$ cat config.mk
export PLATFORM = ihp-sg13g2
export DESIGN_NAME = game_screen_sequencer
export DESIGN_NICKNAME = d
export VERILOG_FILES = /design/src/rtl/game_screen_sequencer.sv
export SDC_FILE = /design/constraint.sdc
export NUM_CORES = 1
export LEC_CHECK = 0
export ABC_AREA = 1
export ABC_CLOCK_PERIOD_IN_PS = 2000
export BUFFER_PORTS_ARGS = -buffer_cell sg13g2_buf_2
export CELL_PAD_IN_SITES_DETAIL_PLACEMENT = 1
export CELL_PAD_IN_SITES_GLOBAL_PLACEMENT = 2
export CORE_UTILIZATION = 38
export CTS_CLUSTER_DIAMETER = 30
export DETAILED_ROUTE_END_ITERATION = 16
export PLACE_DENSITY = 0.83
export SLEW_MARGIN = 20
export SYNTH_ARGS = -nofsm -noshare
export SYNTH_HDL_FRONTEND = slang
export SYNTH_SLANG_ARGS = --single-unit
$ cat constraint.sdc
create_clock -name clk -period 2 [get_ports clk]
set_input_delay 0.4 -clock clk [delete_from_list [all_inputs] [get_ports clk]]
set_output_delay 0.4 -clock clk [all_outputs]
set_load 0.01 [all_outputs]
$ cat src/rtl/game_screen_sequencer.sv
// game_screen_sequencer: top-level game-flow controller.
// Issues one full-screen or maze draw request at a time and holds it until the
// matching drawer reports done. It gates gameplay on a start-key edge and runs
// the per-game countdown timer.
module game_screen_sequencer #(
    parameter int CLK_HZ       = 50_000_000,
    parameter int GAME_SECONDS = 60
) (
    input  logic       clk,
    input  logic       reset,
    input  logic       start_key,
    input  logic       player_won,
    input  logic       draw_done,
    input  logic       maze_done,
    output logic       draw_start,
    output logic       draw_clear,
    output logic       draw_winner,
    output logic       draw_gameover,
    output logic       draw_maze,
    output logic       play_enable,
    output logic [6:0] seconds_left,
    output logic [3:0] state
);

    // The prescaler only has to hold CLK_HZ-1. CLK_HZ >= 2 keeps this at 1 bit or more.
    localparam int         PW           = (CLK_HZ > 2) ? $clog2(CLK_HZ) : 1;
    localparam logic [PW-1:0] PRESC_RELOAD = PW'(CLK_HZ - 1);
    localparam logic [6:0]    SECS_LOAD    = 7'(GAME_SECONDS);

    typedef enum logic [3:0] {
        IDLE         = 4'd0,
        DRAW_START   = 4'd1,
        WAIT_START   = 4'd2,
        DRAW_CLEAR   = 4'd3,
        DRAW_MAZE    = 4'd4,
        PLAY         = 4'd5,
        DRAW_WIN     = 4'd6,
        DRAW_OVER    = 4'd7,
        WAIT_RESTART = 4'd8
    } state_t;

    state_t         state_q, state_d;
    logic           first_q, first_d;
    logic           key_prev_q, key_prev_d;
    logic [6:0]     seconds_q, seconds_d;
    logic [PW-1:0]  presc_q, presc_d;

    logic start_edge;
    logic done_ok;
    logic maze_ok;
    logic tick;

    // A start edge needs the key high now and low on the previous cycle.
    // Done inputs are trusted only after the first cycle of a state, because the
    // previous request's done may still be asserted.
    always_comb begin
        start_edge = start_key && !key_prev_q;
        done_ok    = draw_done && !first_q;
        maze_ok    = maze_done && !first_q;
        tick       = (presc_q == '0);
    end

    // State register, stale-done guard, key history, and timer registers.
    always_ff @(posedge clk or posedge reset) begin
        if (reset) begin
            state_q    <= IDLE;
            first_q    <= 1'b1;
            key_prev_q <= 1'b1;
            seconds_q  <= '0;
            presc_q    <= '0;
        end else begin
            state_q    <= state_d;
            first_q    <= first_d;
            key_prev_q <= key_prev_d;
            seconds_q  <= seconds_d;
            presc_q    <= presc_d;
        end
    end

    // Next-state and timer logic. Defaults hold every register.
    always_comb begin
        state_d    = state_q;
        seconds_d  = seconds_q;
        presc_d    = presc_q;
        key_prev_d = start_key;

        unique case (state_q)
            IDLE: state_d = DRAW_START;

            DRAW_START: if (done_ok) state_d = WAIT_START;

            WAIT_START: if (start_edge) state_d = DRAW_CLEAR;

            DRAW_CLEAR: if (done_ok) state_d = DRAW_MAZE;

            DRAW_MAZE: begin
                if (maze_ok) begin
                    state_d   = PLAY;
                    seconds_d = SECS_LOAD;
                    presc_d   = PRESC_RELOAD;
                end
            end

            PLAY: begin
                // A win beats a simultaneous final tick, and the count is left untouched.
                if (player_won) begin
                    state_d = DRAW_WIN;
                end else if (tick) begin
                    presc_d   = PRESC_RELOAD;
                    seconds_d = seconds_q - 7'd1;
                    if (seconds_q == 7'd1) state_d = DRAW_OVER;
                end else begin
                    presc_d = presc_q - 1'b1;
                end
            end

            DRAW_WIN:  if (done_ok) state_d = WAIT_RESTART;
            DRAW_OVER: if (done_ok) state_d = WAIT_RESTART;

            WAIT_RESTART: if (start_edge) state_d = DRAW_START;

            default: state_d = IDLE;
        endcase

        first_d = (state_d != state_q);
    end

    // Moore decode of requests and status from the state register only.
    always_comb begin
        draw_start    = (state_q == DRAW_START);
        draw_clear    = (state_q == DRAW_CLEAR);
        draw_maze     = (state_q == DRAW_MAZE);
        draw_winner   = (state_q == DRAW_WIN);
        draw_gameover = (state_q == DRAW_OVER);
        play_enable   = (state_q == PLAY);
        seconds_left  = seconds_q;
        state         = state_q;
    end

endmodule

Word-level counts from Yosys, hierarchy flattened
Cells that the tools add are included.
{"block": "op_classes", "add_sub_neg": 2, "multipliers": 0, "div_mod_pow": 0, "n_lt_le_gt_ge": 0, "eq_ne": 13, "shifts": 0, "muxes": 18, "n_bitwise": 0, "reduce_logical": 11}
{"cell": "$mux W26", "count": 3}
{"cell": "$pmux W26 S2", "count": 1}
{"cell": "$mux W4", "count": 9}
{"cell": "$pmux W4 S8", "count": 1}
{"cell": "$logic_not A26 Y1", "count": 1}
{"cell": "$sub A26 B1 Y26 const B", "count": 1}
{"cell": "$mux W7", "count": 3}
{"cell": "$eq A4 B3 Y1 const B", "count": 4}
{"cell": "$pmux W7 S2", "count": 1}
{"cell": "$eq A4 B2 Y1 const B", "count": 2}
{"cell": "$eq A7 B1 Y1 const B", "count": 1}
{"cell": "$sub A7 B1 Y7 const B", "count": 1}
{"cell": "$eq A4 B1 Y1 const B", "count": 1}
{"cell": "$eq A4 B4 Y1 const B", "count": 1}
{"cell": "$logic_not A4 Y1", "count": 1}
{"cell": "$ne A2 B1 Y1 const B", "count": 2}
{"cell": "$ne A4 B4 Y1", "count": 1}
{"cell": "$reduce_and A4 Y1", "count": 1}
{"cell": "$logic_and A1 B1 Y1", "count": 3}
{"cell": "$reduce_and A3 Y1", "count": 1}
{"cell": "$logic_not A1 Y1", "count": 2}
{"cell": "$ne A2 B2 Y1 const B", "count": 1}
{"cell": "$reduce_bool A2 Y1", "count": 1}
{"cell": "$reduce_or A2 Y1", "count": 1}
{"block": "totals", "regBits": 39, "latch_bits": 0, "mem_bits_rw": 0, "mem_bits_ro": 0, "output_inout_bits": 17, "elab_cells": 49, "mem_count": 0}

Logic depth before layout (Yosys ltp)
Gate-level depths: netlist of run 1.
{"block": "logic_depth", "word_depth": 6, "mapped_depth": 14}

Least setup slack after synthesis of run 1
No wires, ideal clock.
{"block": "synth_path", "path_kind": "reg2reg", "startpoint": "register presc_q[0]", "endpoint": "register seconds_q[2] (netlist: seconds_left[2])", "arrival_ns": 1.655, "slack_ns": 0.218, "path_stages_with_launch": 15, "n_path_buf": 1, "period_less_slack_ns": 1.782, "cell_sequence": "dfrbpq_1 > nor2_2 > nand3_1 > nor3_2 > nand3_1 > nor3_2 > nand3_1 > nor3_2 > nand2_2 > nand2_2 > nand2_2 > inv_4 > buf_8 > o21ai_1 > o21ai_1"}
{"block": "synth_via", "elab_chain_len": 3}
{"item": "from (decl)", "line": "46", "text": "logic [PW-1:0] presc_q, presc_d;"}
{"item": "from (signal assigned)", "line": "76", "text": "presc_q <= presc_d;"}
{"item": "$logic_not A26 Y1", "line": "60", "text": "tick = (presc_q == '0);"}
{"item": "$ne A2 B1 Y1 (no line)"}
{"item": "$reduce_and A4 Y1 (no line)"}
{"item": "to (signal assigned)", "line": "75", "text": "seconds_q <= seconds_d;"}
{"item": "to (decl)", "line": "45", "text": "logic [6:0] seconds_q, seconds_d;"}
No other way between the ends.
A chain may end at the register's enable or synchronous reset.

Final worst setup path of run 1
{"block": "layout_path", "startpoint": "register presc_q[0]", "endpoint": "register presc_q[23]"}
{"block": "layout_via", "elab_chain_len": 4}
{"item": "$sub A26 B1 Y26 or $logic_not A26 Y1 (tied branches)", "line": "113, 60"}
{"item": "$mux W26 (*)", "line": "108", "text": "end else if (tick) begin"}
{"item": "$mux W26 (*)", "line": "106", "text": "if (player_won) begin"}
{"item": "$pmux W26 S2 (*)", "line": "87", "text": "unique case (state_q)"}
Mark *: on every way between the ends. The rest lies on a longest branch, timed or not. The select of a mux whose other input is x is not followed.

==> flow_summary_export.csv, run 1 <==
group,metric,value,unit
logic_synthesis,synth_flop_cell,"dfrbpq_1",
status,status,"finished clean",
power,ir_worst_vdd,3.534,mV
grt,grtUsagemetal4,0,%
sta,finalHoldViolCount,0,
setup_path,setup.worst_path.start_class,"flop",
grt,busiest_layer,"Metal2",
routing,drc,0,
floorplanning,initial_utilization,39.92,%
logic_synthesis,synth-seq-cells,39,
logic_synthesis,synthMostInstantiatedCell,"inv_1",
final_layout,drive_above_1_share,14.90,%
setup_path,reg2reg_setup_slack,210,ps
clock_tree,cts_tree,"built",
floorplanning,pin_count,23,
setup_path,r2r-start,"presc_q[0]",
grt,grt_first_pass_wirelength,11560,um
routing,routed_wl,6934,um
routing,dr_total_vias,1752,
hold_path,hold_path_class,"in2reg",
setup_path,cp_num_buf_inv,1,
sta,fmax,558.8,MHz
placement,dp_slack,157.1,ps
setup_path,timing.critical_path.cells,"nor2_2 -> nand3_1 -> nor3_2 -> nand3_1 -> nor3_2 -> nand3_1 -> nor3_2 -> buf_1 -> nand4_1 -> or2_1 -> nand2_1 -> nand2_1",
sta,post-route-min-period,1789,ps
clock_tree,cts_num_sinks,39,
sta,slew-limit-headroom,90.22,%
hold_path,hp-start,"start_key",
floorplanning,nWellTaps,0,
sta,finClkSkew,9.949,ps
grt,antenna_found_initial,0,
sta,drv_fanout,0,
logic_synthesis,syn_area,0.003712,sq mm
setup_path,slowest_stage,"dfrbpq_1",
clock_tree,clk_path_buf_depth,2,
setup_path,worstPathRequired,2110,ps
placement,dpl.hpwl,5290,um
sta,worst_hold_slack,280.1,ps
logic_synthesis,synth_warnings,1,
grt,grt_pass1_vias,1901,
sta,drv_slew,0,
floorplanning,die-area,0.01791,sq mm
logic_synthesis,synth_top_cells_by_count,"inv_1, dfrbpq_1, nand2_1",
logic_synthesis,synth_largest_area_cell,"dfrbpq_1",
logic_synthesis,ys_types,26,
grt,grtUsageTotal,5.861,%
sta,tns,0,ps
setup_path,path_depth,12,
placement,portBuffers,22,
logic_synthesis,synth_fp_nets,257,
setup_path,crit_path_end_kind,"flop",
floorplanning,num_rows,25,
hold_path,holdPathEnd,"key_prev_q",
routing,initialDrtViolationCount,75,
clock_tree,clockRootBuffer,"buf_4",
logic_synthesis,netlist.area_leader.share,51.47,%
power,powerDensity,563.0,mW/mm^2
grt,use_metal2,14.63,%
setup_path,cp_max_fo,5,
setup_path,critPathTopFamily,"simple AND/OR/NAND/NOR gates",
final_layout,area_delta_synth_final,12.66,%
logic_synthesis,synthTopCellsByArea,"dfrbpq_1, nand2_1, o21ai_1, inv_1, nand3_1",
sta,tightest_slew,245.3,ps
logic_synthesis,ys_seq_area_share,51.47,%
run,cap_violations,0,
clock_tree,clk_pin_slew,50,ps
clock_tree,clk_latency,230,ps
setup_path,critical_path_class,"reg2reg",
sta,finalCritPeriodShare,89.47,%
routing,viasPerCell,5.801,
final_layout,antenna_cells,0,
final_layout,finalNetCount,309,
clock_tree,numCtsBuffers,9,
grt,overflow,0,
final_layout,fill_cells,672,
hold_path,whs_path_depth,2,
floorplanning,coreArea,0.009299,sq mm
setup_path,slowest_delay,220,ps
setup_path,r2r_end,"presc_q[23]",
clock_tree,cts_max_level,3,
routing,first_pass_iters,4,
logic_synthesis,synth_cells,251,
routing,postRouteAntennaNets,0,
logic_synthesis,syn_area_per_cell,14.79,sq um
sta,setup_ws,210.5,ps
floorplanning,die_w,133.8,um
clock_tree,postCtsHoldBufs,0,
grt,grt_use_metal3,9.411,%
sta,finalSetupViolCount,0,
power,cellLeakagePower,306.4,nW
placement,routabilityCongestion,0.4895,
setup_path,worstRegToRegCells,12,
floorplanning,die_h,133.8,um
setup_path,arrival,1900,ps
routing,wire_per_inst,22.96,um
grt,grt_max_degree,9,
worst max-delay path by stage:
stage / start / to
6_report: presc_q[0] / presc_q[23]
5_1_grt: presc_q[0] / presc_q[23]
4_1_cts: presc_q[0] / presc_q[16]
3_5_place_dp: presc_q[0] / presc_q[16]
3_3_place_gp: presc_q[0] / presc_q[16]
2_1_floorplan: presc_q[0] / seconds_left[2]
stage by stage:
| step | area (sq um) | util [%] | std cells | total power, W |
|---|---|---|---|---|
| 2_1_floorplan | 3712 | - | 251 | 0.001801 |
| 3_5_place_dp | 3999 | 43.00 | 287 | 0.002022 |
| 4_1_cts | 4135 | 44.47 | 297 | 0.002373 |
| 3_3_place_gp | 3999 | 43.00 | 287 | 0.002007 |
| 6_report | 4182 | 44.98 | 302 | 0.002354 |
| 5_1_grt | 4182 | 44.98 | 302 | 0.002504 |
flip-flops by register name, indices dropped and copies added, names as in the netlist:
register	count
first_q	1
key_prev_q	1
presc_q	26
seconds_left	7
state	4
per-layer routing:
layer / up-vias / part of all wire (%) / wire length [um]
Metal1: 960 / - / -
Metal4: 0 / 0.49 / 34
Metal3: 8 / 44 / 3078
Metal2: 784 / 55 / 3822
Metal5: - / 0 / 0
cells in the final DEF (no fill, tap or decap):
cell type and count:
a21o_1 3, a21oi_1 11, a221oi_1 1, a22oi_1 6, buf_1 20, buf_2 25, buf_4 9, dfrbpq_1 39
inv_1 42, inv_2 1, inv_4 1, nand2_1 34, nand2_2 3, nand2b_1 3, nand3_1 20, nand3b_1 3
nand4_1 2, nor2_1 21, nor2_2 2, nor2b_1 4, nor3_1 9, nor3_2 4, nor4_1 4, o21ai_1 27
or2_1 1, xnor2_1 5, xor2_1 2
final cells by class:
cell class              count  area [sq um]  area share, %
multi-input cells         165          1522          36.40
clock inverters             1         5.443         0.1302
clock buffers               9         130.6          3.124
flip-flops and latches     39          1911          45.68
inverters                  43         241.3          5.770
repair buffers             45         372.0          8.894
repair_timing:
item,4_1_cts,5_1_grt
setup buffers,0,5
gates resized for setup,0,2
endpoints found under the setup margin,0,8
where the power goes:
part / switching (W) / total (W) / internal [W]
registers: 0.000120 / 0.00145 / 0.00133
logic: 0.000334 / 0.000557 / 0.000223
clock network: 0.000180 / 0.000347 / 0.000166
total: 0.000635 / 0.00235 / 0.00172
logic make-up after synthesis:
kind of cell | synth area share, %
DFF | 51.47
xor gates and xnor gates | 2.737
and+or+nand+nor | 25.61
buffers and inverters | 7.723
AOI/OAI and AO/OA | 12.46
No activity file was read; power rests on OpenSTA's default activity.
==> run 2, diff against run 1 <==
- PLACE_DENSITY: 0.83 -> default
- PLACE_DENSITY_LB_ADDON: default -> 0.1
==> run 2 against run 1 <==
Cell count decreased by 0.33%. Sequential share of layout area about the same. Register-to-register slack worse by 20 ps. Sequential power about the same. Via count rose by 0.86%. Core utilization hardly changed. Global-route usage decreased by 0.23 points. Hold slack improved by 5.1 ps. Total power fell by 0.85%. Non-clock buffer count down 1. Worst setup slack worse by 21 ps. Clock skew fell by 5.6 ps. Largest power group unchanged.
==> flow_summary_export.csv, run 2 (same netlist as run 1, synthesis figures left out) <==
group,metric,value,unit
floorplanning,die_h,133.8,um
setup_path,critical_path_class,"reg2reg",
sta,finalCritPeriodShare,90.52,%
setup_path,worstPathRequired,2100,ps
final_layout,most-common-layout-cells,"inv_1, dfrbpq_1, nand2_1",
routing,first_pass_iters,4,
grt,grt_max_degree,9,
power,ir_worst_vdd,5.462,mV
final_layout,finalInstanceArea,0.004179,sq mm
placement,routabilityCongestion,0.4854,
sta,finalHoldViolCount,0,
grt,grt_pass1_vias,1891,
clock_tree,clk_pin_slew,40,ps
clock_tree,clockRootBuffer,"buf_4",
setup_path,startpoint,"presc_q[0]",
routing,metal2_length,3742,um
final_layout,multiInputGateArea,0.001522,sq mm
power,pwr-share-clk,14.4,%
routing,route.metal4.wl,12,um
sta,finalSetupViolCount,0,
power,seqPwrFrac,62.0,%
floorplanning,nWellTaps,0,
clock_tree,cts_max_level,3,
sta,tightest_slew,257.4,ps
setup_path,timing.critical_path.cells,"nor2_2 -> nand3_1 -> nor3_2 -> nand3_1 -> nor3_2 -> nand3_1 -> buf_1 -> nor3_2 -> nand4_1 -> buf_2 -> xor2_1 -> nor2_1",
clock_tree,cts_num_sinks,39,
final_layout,fill_cells,673,
hold_path,hold_path_class,"in2reg",
setup_path,r2r-start,"presc_q[0]",
sta,setup_ws,189.6,ps
setup_path,crit_path_end_kind,"flop",
routing,postRouteAntennaNets,0,
sta,post-route-min-period,1810,ps
placement,dpl.hpwl,5331,um
clock_tree,postCtsHoldBufs,0,
clock_tree,clk_path_buf_depth,2,
floorplanning,die_w,133.8,um
final_layout,final_common_cell,"inv_1",
status,status,"finished clean",
routing,viasPerCell,5.870,
clock_tree,cts_tree,"built",
power,intPower,0.001720,W
setup_path,setup.worst_path.start_class,"flop",
floorplanning,pin_count,23,
routing,wire_per_inst,23.02,um
sta,fmax,552.4,MHz
grt,grtUsageTotal,5.633,%
sta,drv_slew,0,
floorplanning,initial_utilization,39.92,%
run,cap_violations,0,
setup_path,arrival,1910,ps
routing,highest_layer,"Metal4",
clock_tree,numCtsBuffers,9,
clock_tree,clk_latency,220,ps
grt,grt_first_pass_wirelength,11120,um
final_layout,largest-register,"presc_q",
hold_path,hp-start,"start_key",
setup_path,critPathTopFamily,"simple AND/OR/NAND/NOR gates",
setup_path,slowest_delay,210,ps
final_layout,largest_reg_flops,26,
sta,worst_hold_slack,285.1,ps
grt,overflow,0,
routing,routed_wl,6930,um
routing,dr_total_vias,1767,
setup_path,cp_max_fo,5,
routing,drc,0,
routing,wl_metal3,3174,um
power,powerDensity,558.7,mW/mm^2
sta,slew-limit-headroom,89.73,%
final_layout,antenna_cells,0,
floorplanning,num_rows,25,
power,p_switching,0.0006142,W
floorplanning,die-area,0.01791,sq mm
setup_path,cp_num_buf_inv,2,
final_layout,drive_above_1_share,15.61,%
final_layout,area_delta_synth_final,12.56,%
placement,postPlaceCellArea,0.003988,sq mm
routing,initialDrtViolationCount,78,
sta,drv_fanout,0,
final_layout,ff_latch_area,0.001911,sq mm
sta,tns,0,ps
grt,antenna_found_initial,0,
placement,portBuffers,22,
sta,finClkSkew,4.373,ps
power,p_sw_share,26.31,%
final_layout,finalNetCount,308,
power,power_frac_comb,23.6,%
placement,dp_slack,102.2,ps
sta,grt_setup_unrepaired,"no",
setup_path,slowest_stage,"dfrbpq_1",
floorplanning,coreArea,0.009299,sq mm
power,cellLeakagePower,306.7,nW
[run 2: stage by stage]
step | instances | power [W] | util [%]
after floorplan | 251 | 0.001801 | -
after global placement | 285 | 0.002013 | 42.89
after detailed placement | 285 | 0.002018 | 42.89
after CTS | 295 | 0.002365 | 44.35
after global routing | 301 | 0.002487 | 44.94
final | 301 | 0.002334 | 44.94
[run 2: cell type report]
| cell class | count | share of cell area (%) |
|---|---|---|
| clock buffers | 9 | 3.126 |
| clock inverters | 1 | 0.1303 |
| inverters | 43 | 5.775 |
| multi-input cells | 165 | 36.43 |
| flip-flops and latches | 39 | 45.72 |
| repair buffers | 44 | 8.815 |
[run 2: path summary, 6_finish.rpt]
check	slack, ps	cells after the start	end
min reg2reg	300	2	presc_q[17]
max reg2reg	190	12	presc_q[16]
max	190	12	presc_q[16]
max in group asynchronous	1050	4	state[1]
min	290	2	key_prev_q
min in group asynchronous	490	2	presc_q[1]
[run 2: power by group through the flow]
stage                     combinational [W]  sequential (W)  clock (W)
after floorplan                    0.000357         0.00144          0
after global placement             0.000555         0.00146          0
after detailed placement           0.000555         0.00146          0
after CTS                          0.000560         0.00145   0.000356
after global routing               0.000627         0.00147   0.000386
final                              0.000550         0.00145   0.000336
[run 2: what timing repair did]
| item | 4_1_cts | 5_1_grt |
|---|---|---|
| setup buffers | 0 | 6 |
| setup endpoints to repair | 0 | 10 |
| resized for setup | 0 | 2 |
[run 2: per-layer routing]
metal   vias to the layer above  track usage (%)
Metal1                      958                -
Metal3                        4            9.411
Metal5                        -                0
Metal4                        0                0
Metal2                      805            13.58
==> run 3, diff against run 2 <==
- ABC_AREA: 1 -> 0
- CORE_UTILIZATION: 38 -> 39
==> run 3 against run 2 <==
Via count is 2.9% higher. Critical path type unchanged. Synthesized area rose by 6.6%. Worst setup slack improved by 200 ps. Combinational power is 9.8% higher. Final area is 2.0% higher. Clock-buffer cell count did not move. Largest power group unchanged. Die area is 2.9% higher. Register-to-register slack better by 200 ps. Largest cell class unchanged. Synthesized cell count is 1.2% lower. Cell count fell by 5.0%. Clock skew is essentially flat. Flip-flop and latch count unchanged.
==> flow_summary_export.csv, run 3 <==
group,metric,value,unit
sta,finalCritPeriodShare,80.35,%
clock_tree,postCtsHoldBufs,0,
setup_path,worstPathRequired,2120,ps
grt,grt_first_pass_wirelength,12330,um
setup_path,r2r-start,"presc_q[0]",
sta,drv_fanout,0,
hold_path,holdPathEnd,"key_prev_q",
setup_path,cp_max_fo,8,
logic_synthesis,syn_area,0.003959,sq mm
setup_path,arrival,1720,ps
routing,dr_total_vias,1818,
routing,viasPerCell,6.357,
sta,tns,0,ps
grt,overflow,0,
routing,wire_per_inst,25.55,um
floorplanning,die-area,0.01843,sq mm
placement,dpl.hpwl,5562,um
logic_synthesis,synthMostInstantiatedCell,"dfrbpq_1",
final_layout,final_common_cell,"dfrbpq_1",
sta,setup_ws,393.0,ps
clock_tree,cts_resized,0,
final_layout,drive_above_1_share,13.64,%
clock_tree,clk_path_buf_depth,2,
logic_synthesis,synth_flop_cell,"dfrbpq_1",
sta,finalSetupViolCount,0,
setup_path,critical_path_class,"reg2reg",
logic_synthesis,netlist.area_leader.share,48.26,%
routing,initialDrtViolationCount,116,
final_layout,largest-register,"presc_q",
floorplanning,pin_count,23,
grt,grt_pass1_vias,1978,
grt,grtUsageTotal,6.045,%
grt,grt_max_degree,9,
logic_synthesis,syn_area_per_cell,15.96,sq um
floorplanning,num_rows,26,
sta,tightest_slew,342.7,ps
power,powerDensity,589.7,mW/mm^2
logic_synthesis,ys_seq_area_share,48.26,%
final_layout,most-common-layout-cells,"dfrbpq_1, nand2_1, buf_2",
hold_path,hp-start,"start_key",
clock_tree,clk_latency,230,ps
final_layout,largest_reg_flops,26,
sta,drv_slew,0,
run,cap_violations,0,
setup_path,reg2reg_setup_slack,390,ps
logic_synthesis,synth_top_cells_by_count,"dfrbpq_1, nand2_1, a21oi_1, o21ai_1, nor2_1",
sta,finClkSkew,3.916,ps
clock_tree,cts_max_level,3,
sta,post-route-min-period,1607,ps
sta,fmax,622.3,MHz
floorplanning,nWellTaps,0,
clock_tree,clk_pin_slew,40,ps
routing,drc,0,
logic_synthesis,synth_largest_area_cell,"dfrbpq_1",
status,status,"finished clean",
logic_synthesis,synth_fp_nets,254,
floorplanning,die_w,135.8,um
sta,finalHoldViolCount,0,
clock_tree,clockRootBuffer,"buf_4",
hold_path,whs_path_depth,2,
power,cellLeakagePower,338.1,nW
final_layout,antenna_cells,0,
placement,dp_slack,387.9,ps
grt,antenna_found_initial,0,
final_layout,finalNetCount,293,
logic_synthesis,synthTopCellsByArea,"dfrbpq_1, a21oi_1, o21ai_1, nand2_1, nor3_1",
setup_path,crit_path_end_kind,"flop",
clock_tree,numCtsBuffers,9,
clock_tree,post-cts-setup-buffers,0,
setup_path,setup.worst_path.start_class,"flop",
floorplanning,coreArea,0.009859,sq mm
placement,routabilityCongestion,0.4878,
logic_synthesis,ys_types,33,
power,ir_worst_vdd,4.430,mV
logic_synthesis,synth_cells,248,
final_layout,finalInstanceArea,0.004260,sq mm
clock_tree,cts_tree,"built",
setup_path,r2r_end,"presc_q[25]",
floorplanning,initial_utilization,40.15,%
final_layout,area_delta_synth_final,7.608,%
placement,portBuffers,22,
setup_path,worstRegToRegCells,6,
logic_synthesis,synth-seq-cells,39,
placement,postPlaceCellArea,0.004124,sq mm
sta,grt_setup_unrepaired,"no",
hold_path,hold_path_class,"in2reg",
logic_synthesis,synth_warnings,1,
routing,first_pass_iters,4,
routing,routed_wl,7307,um
sta,slew-limit-headroom,86.33,%
routing,postRouteAntennaNets,0,
floorplanning,die_h,135.8,um
clock_tree,cts_num_sinks,39,
[run 3: cell count changes in the layout (fill, tap and decap cells not counted), moves of 5 or more]
cell | previous run | this run
inv_1 | 42 | 12
o21ai_1 | 27 | 21
and2_1 | 0 | 7
nand3_1 | 20 | 11
a21oi_1 | 11 | 21
or3_1 | 0 | 5
nor3_1 | 9 | 16
nand2_1 | 34 | 25
[run 3: through the flow]
step / instances / hold WS (ps) / total power (W) / util, %
after floorplan: 248 / 277.0 / 0.001992 / -
after global placement: 276 / 301.1 / 0.002188 / 41.83
after detailed placement: 276 / 309.2 / 0.002193 / 41.83
after CTS: 286 / 268.8 / 0.002540 / 43.21
after global routing: 286 / 259.0 / 0.002678 / 43.21
final: 286 / 278.7 / 0.002512 / 43.21
[run 3: kinds of logic after synthesis]
group / synth area share [%]
and+or+nand+nor: 28.55
AOI/OAI and AO/OA: 12.42
DFF: 48.26
buffers and inverters: 5.912
xor gates and xnor gates: 4.400
muxes: 0.4583
[run 3: worst max-delay path by stage]
stage	cells past startpoint	slack [ps]	from	end
after floorplan	8	630	state[3]	seconds_left[6]
after global placement	6	440	presc_q[0]	presc_q[25]
after detailed placement	6	390	presc_q[0]	presc_q[25]
after CTS	6	370	presc_q[0]	presc_q[25]
after global routing	6	170	presc_q[0]	presc_q[25]
final	6	390	presc_q[0]	presc_q[25]
[run 3: worst max-delay path, cell delays in order (launching register included)]
cell and delay, ps:
dfrbpq_1 240, nor4_2 250, and2_1 230, nand3_1 290, nor4_1 260, nand2b_1 100, a21o_1 130
[run 3: final cells by class]
type,count,area [sq um]
clock buffers,9,130.6
clock inverters,1,5.443
fillers,713,5599
inverters,11,59.88
multi-input cells,185,1814
flip-flops and latches,39,1911
repair buffers,41,339.3
[run 3: routing by layer]
| metal | GRT usage [%] | vias up | wire [um] |
|---|---|---|---|
| Metal4 | 0 | 0 | 73 |
| Metal5 | 0 | - | 0 |
| Metal1 | - | 970 | - |
| Metal2 | 15.42 | 837 | 3970 |
| Metal3 | 9.443 | 11 | 3263 |
[run 3: power by group]
group / total (W) / internal (W) / switching [W]
Clock: 0.000343 / 0.000166 / 0.000176
Sequential: 0.00157 / 0.00139 / 0.000179
Combinational: 0.000604 / 0.000274 / 0.000330
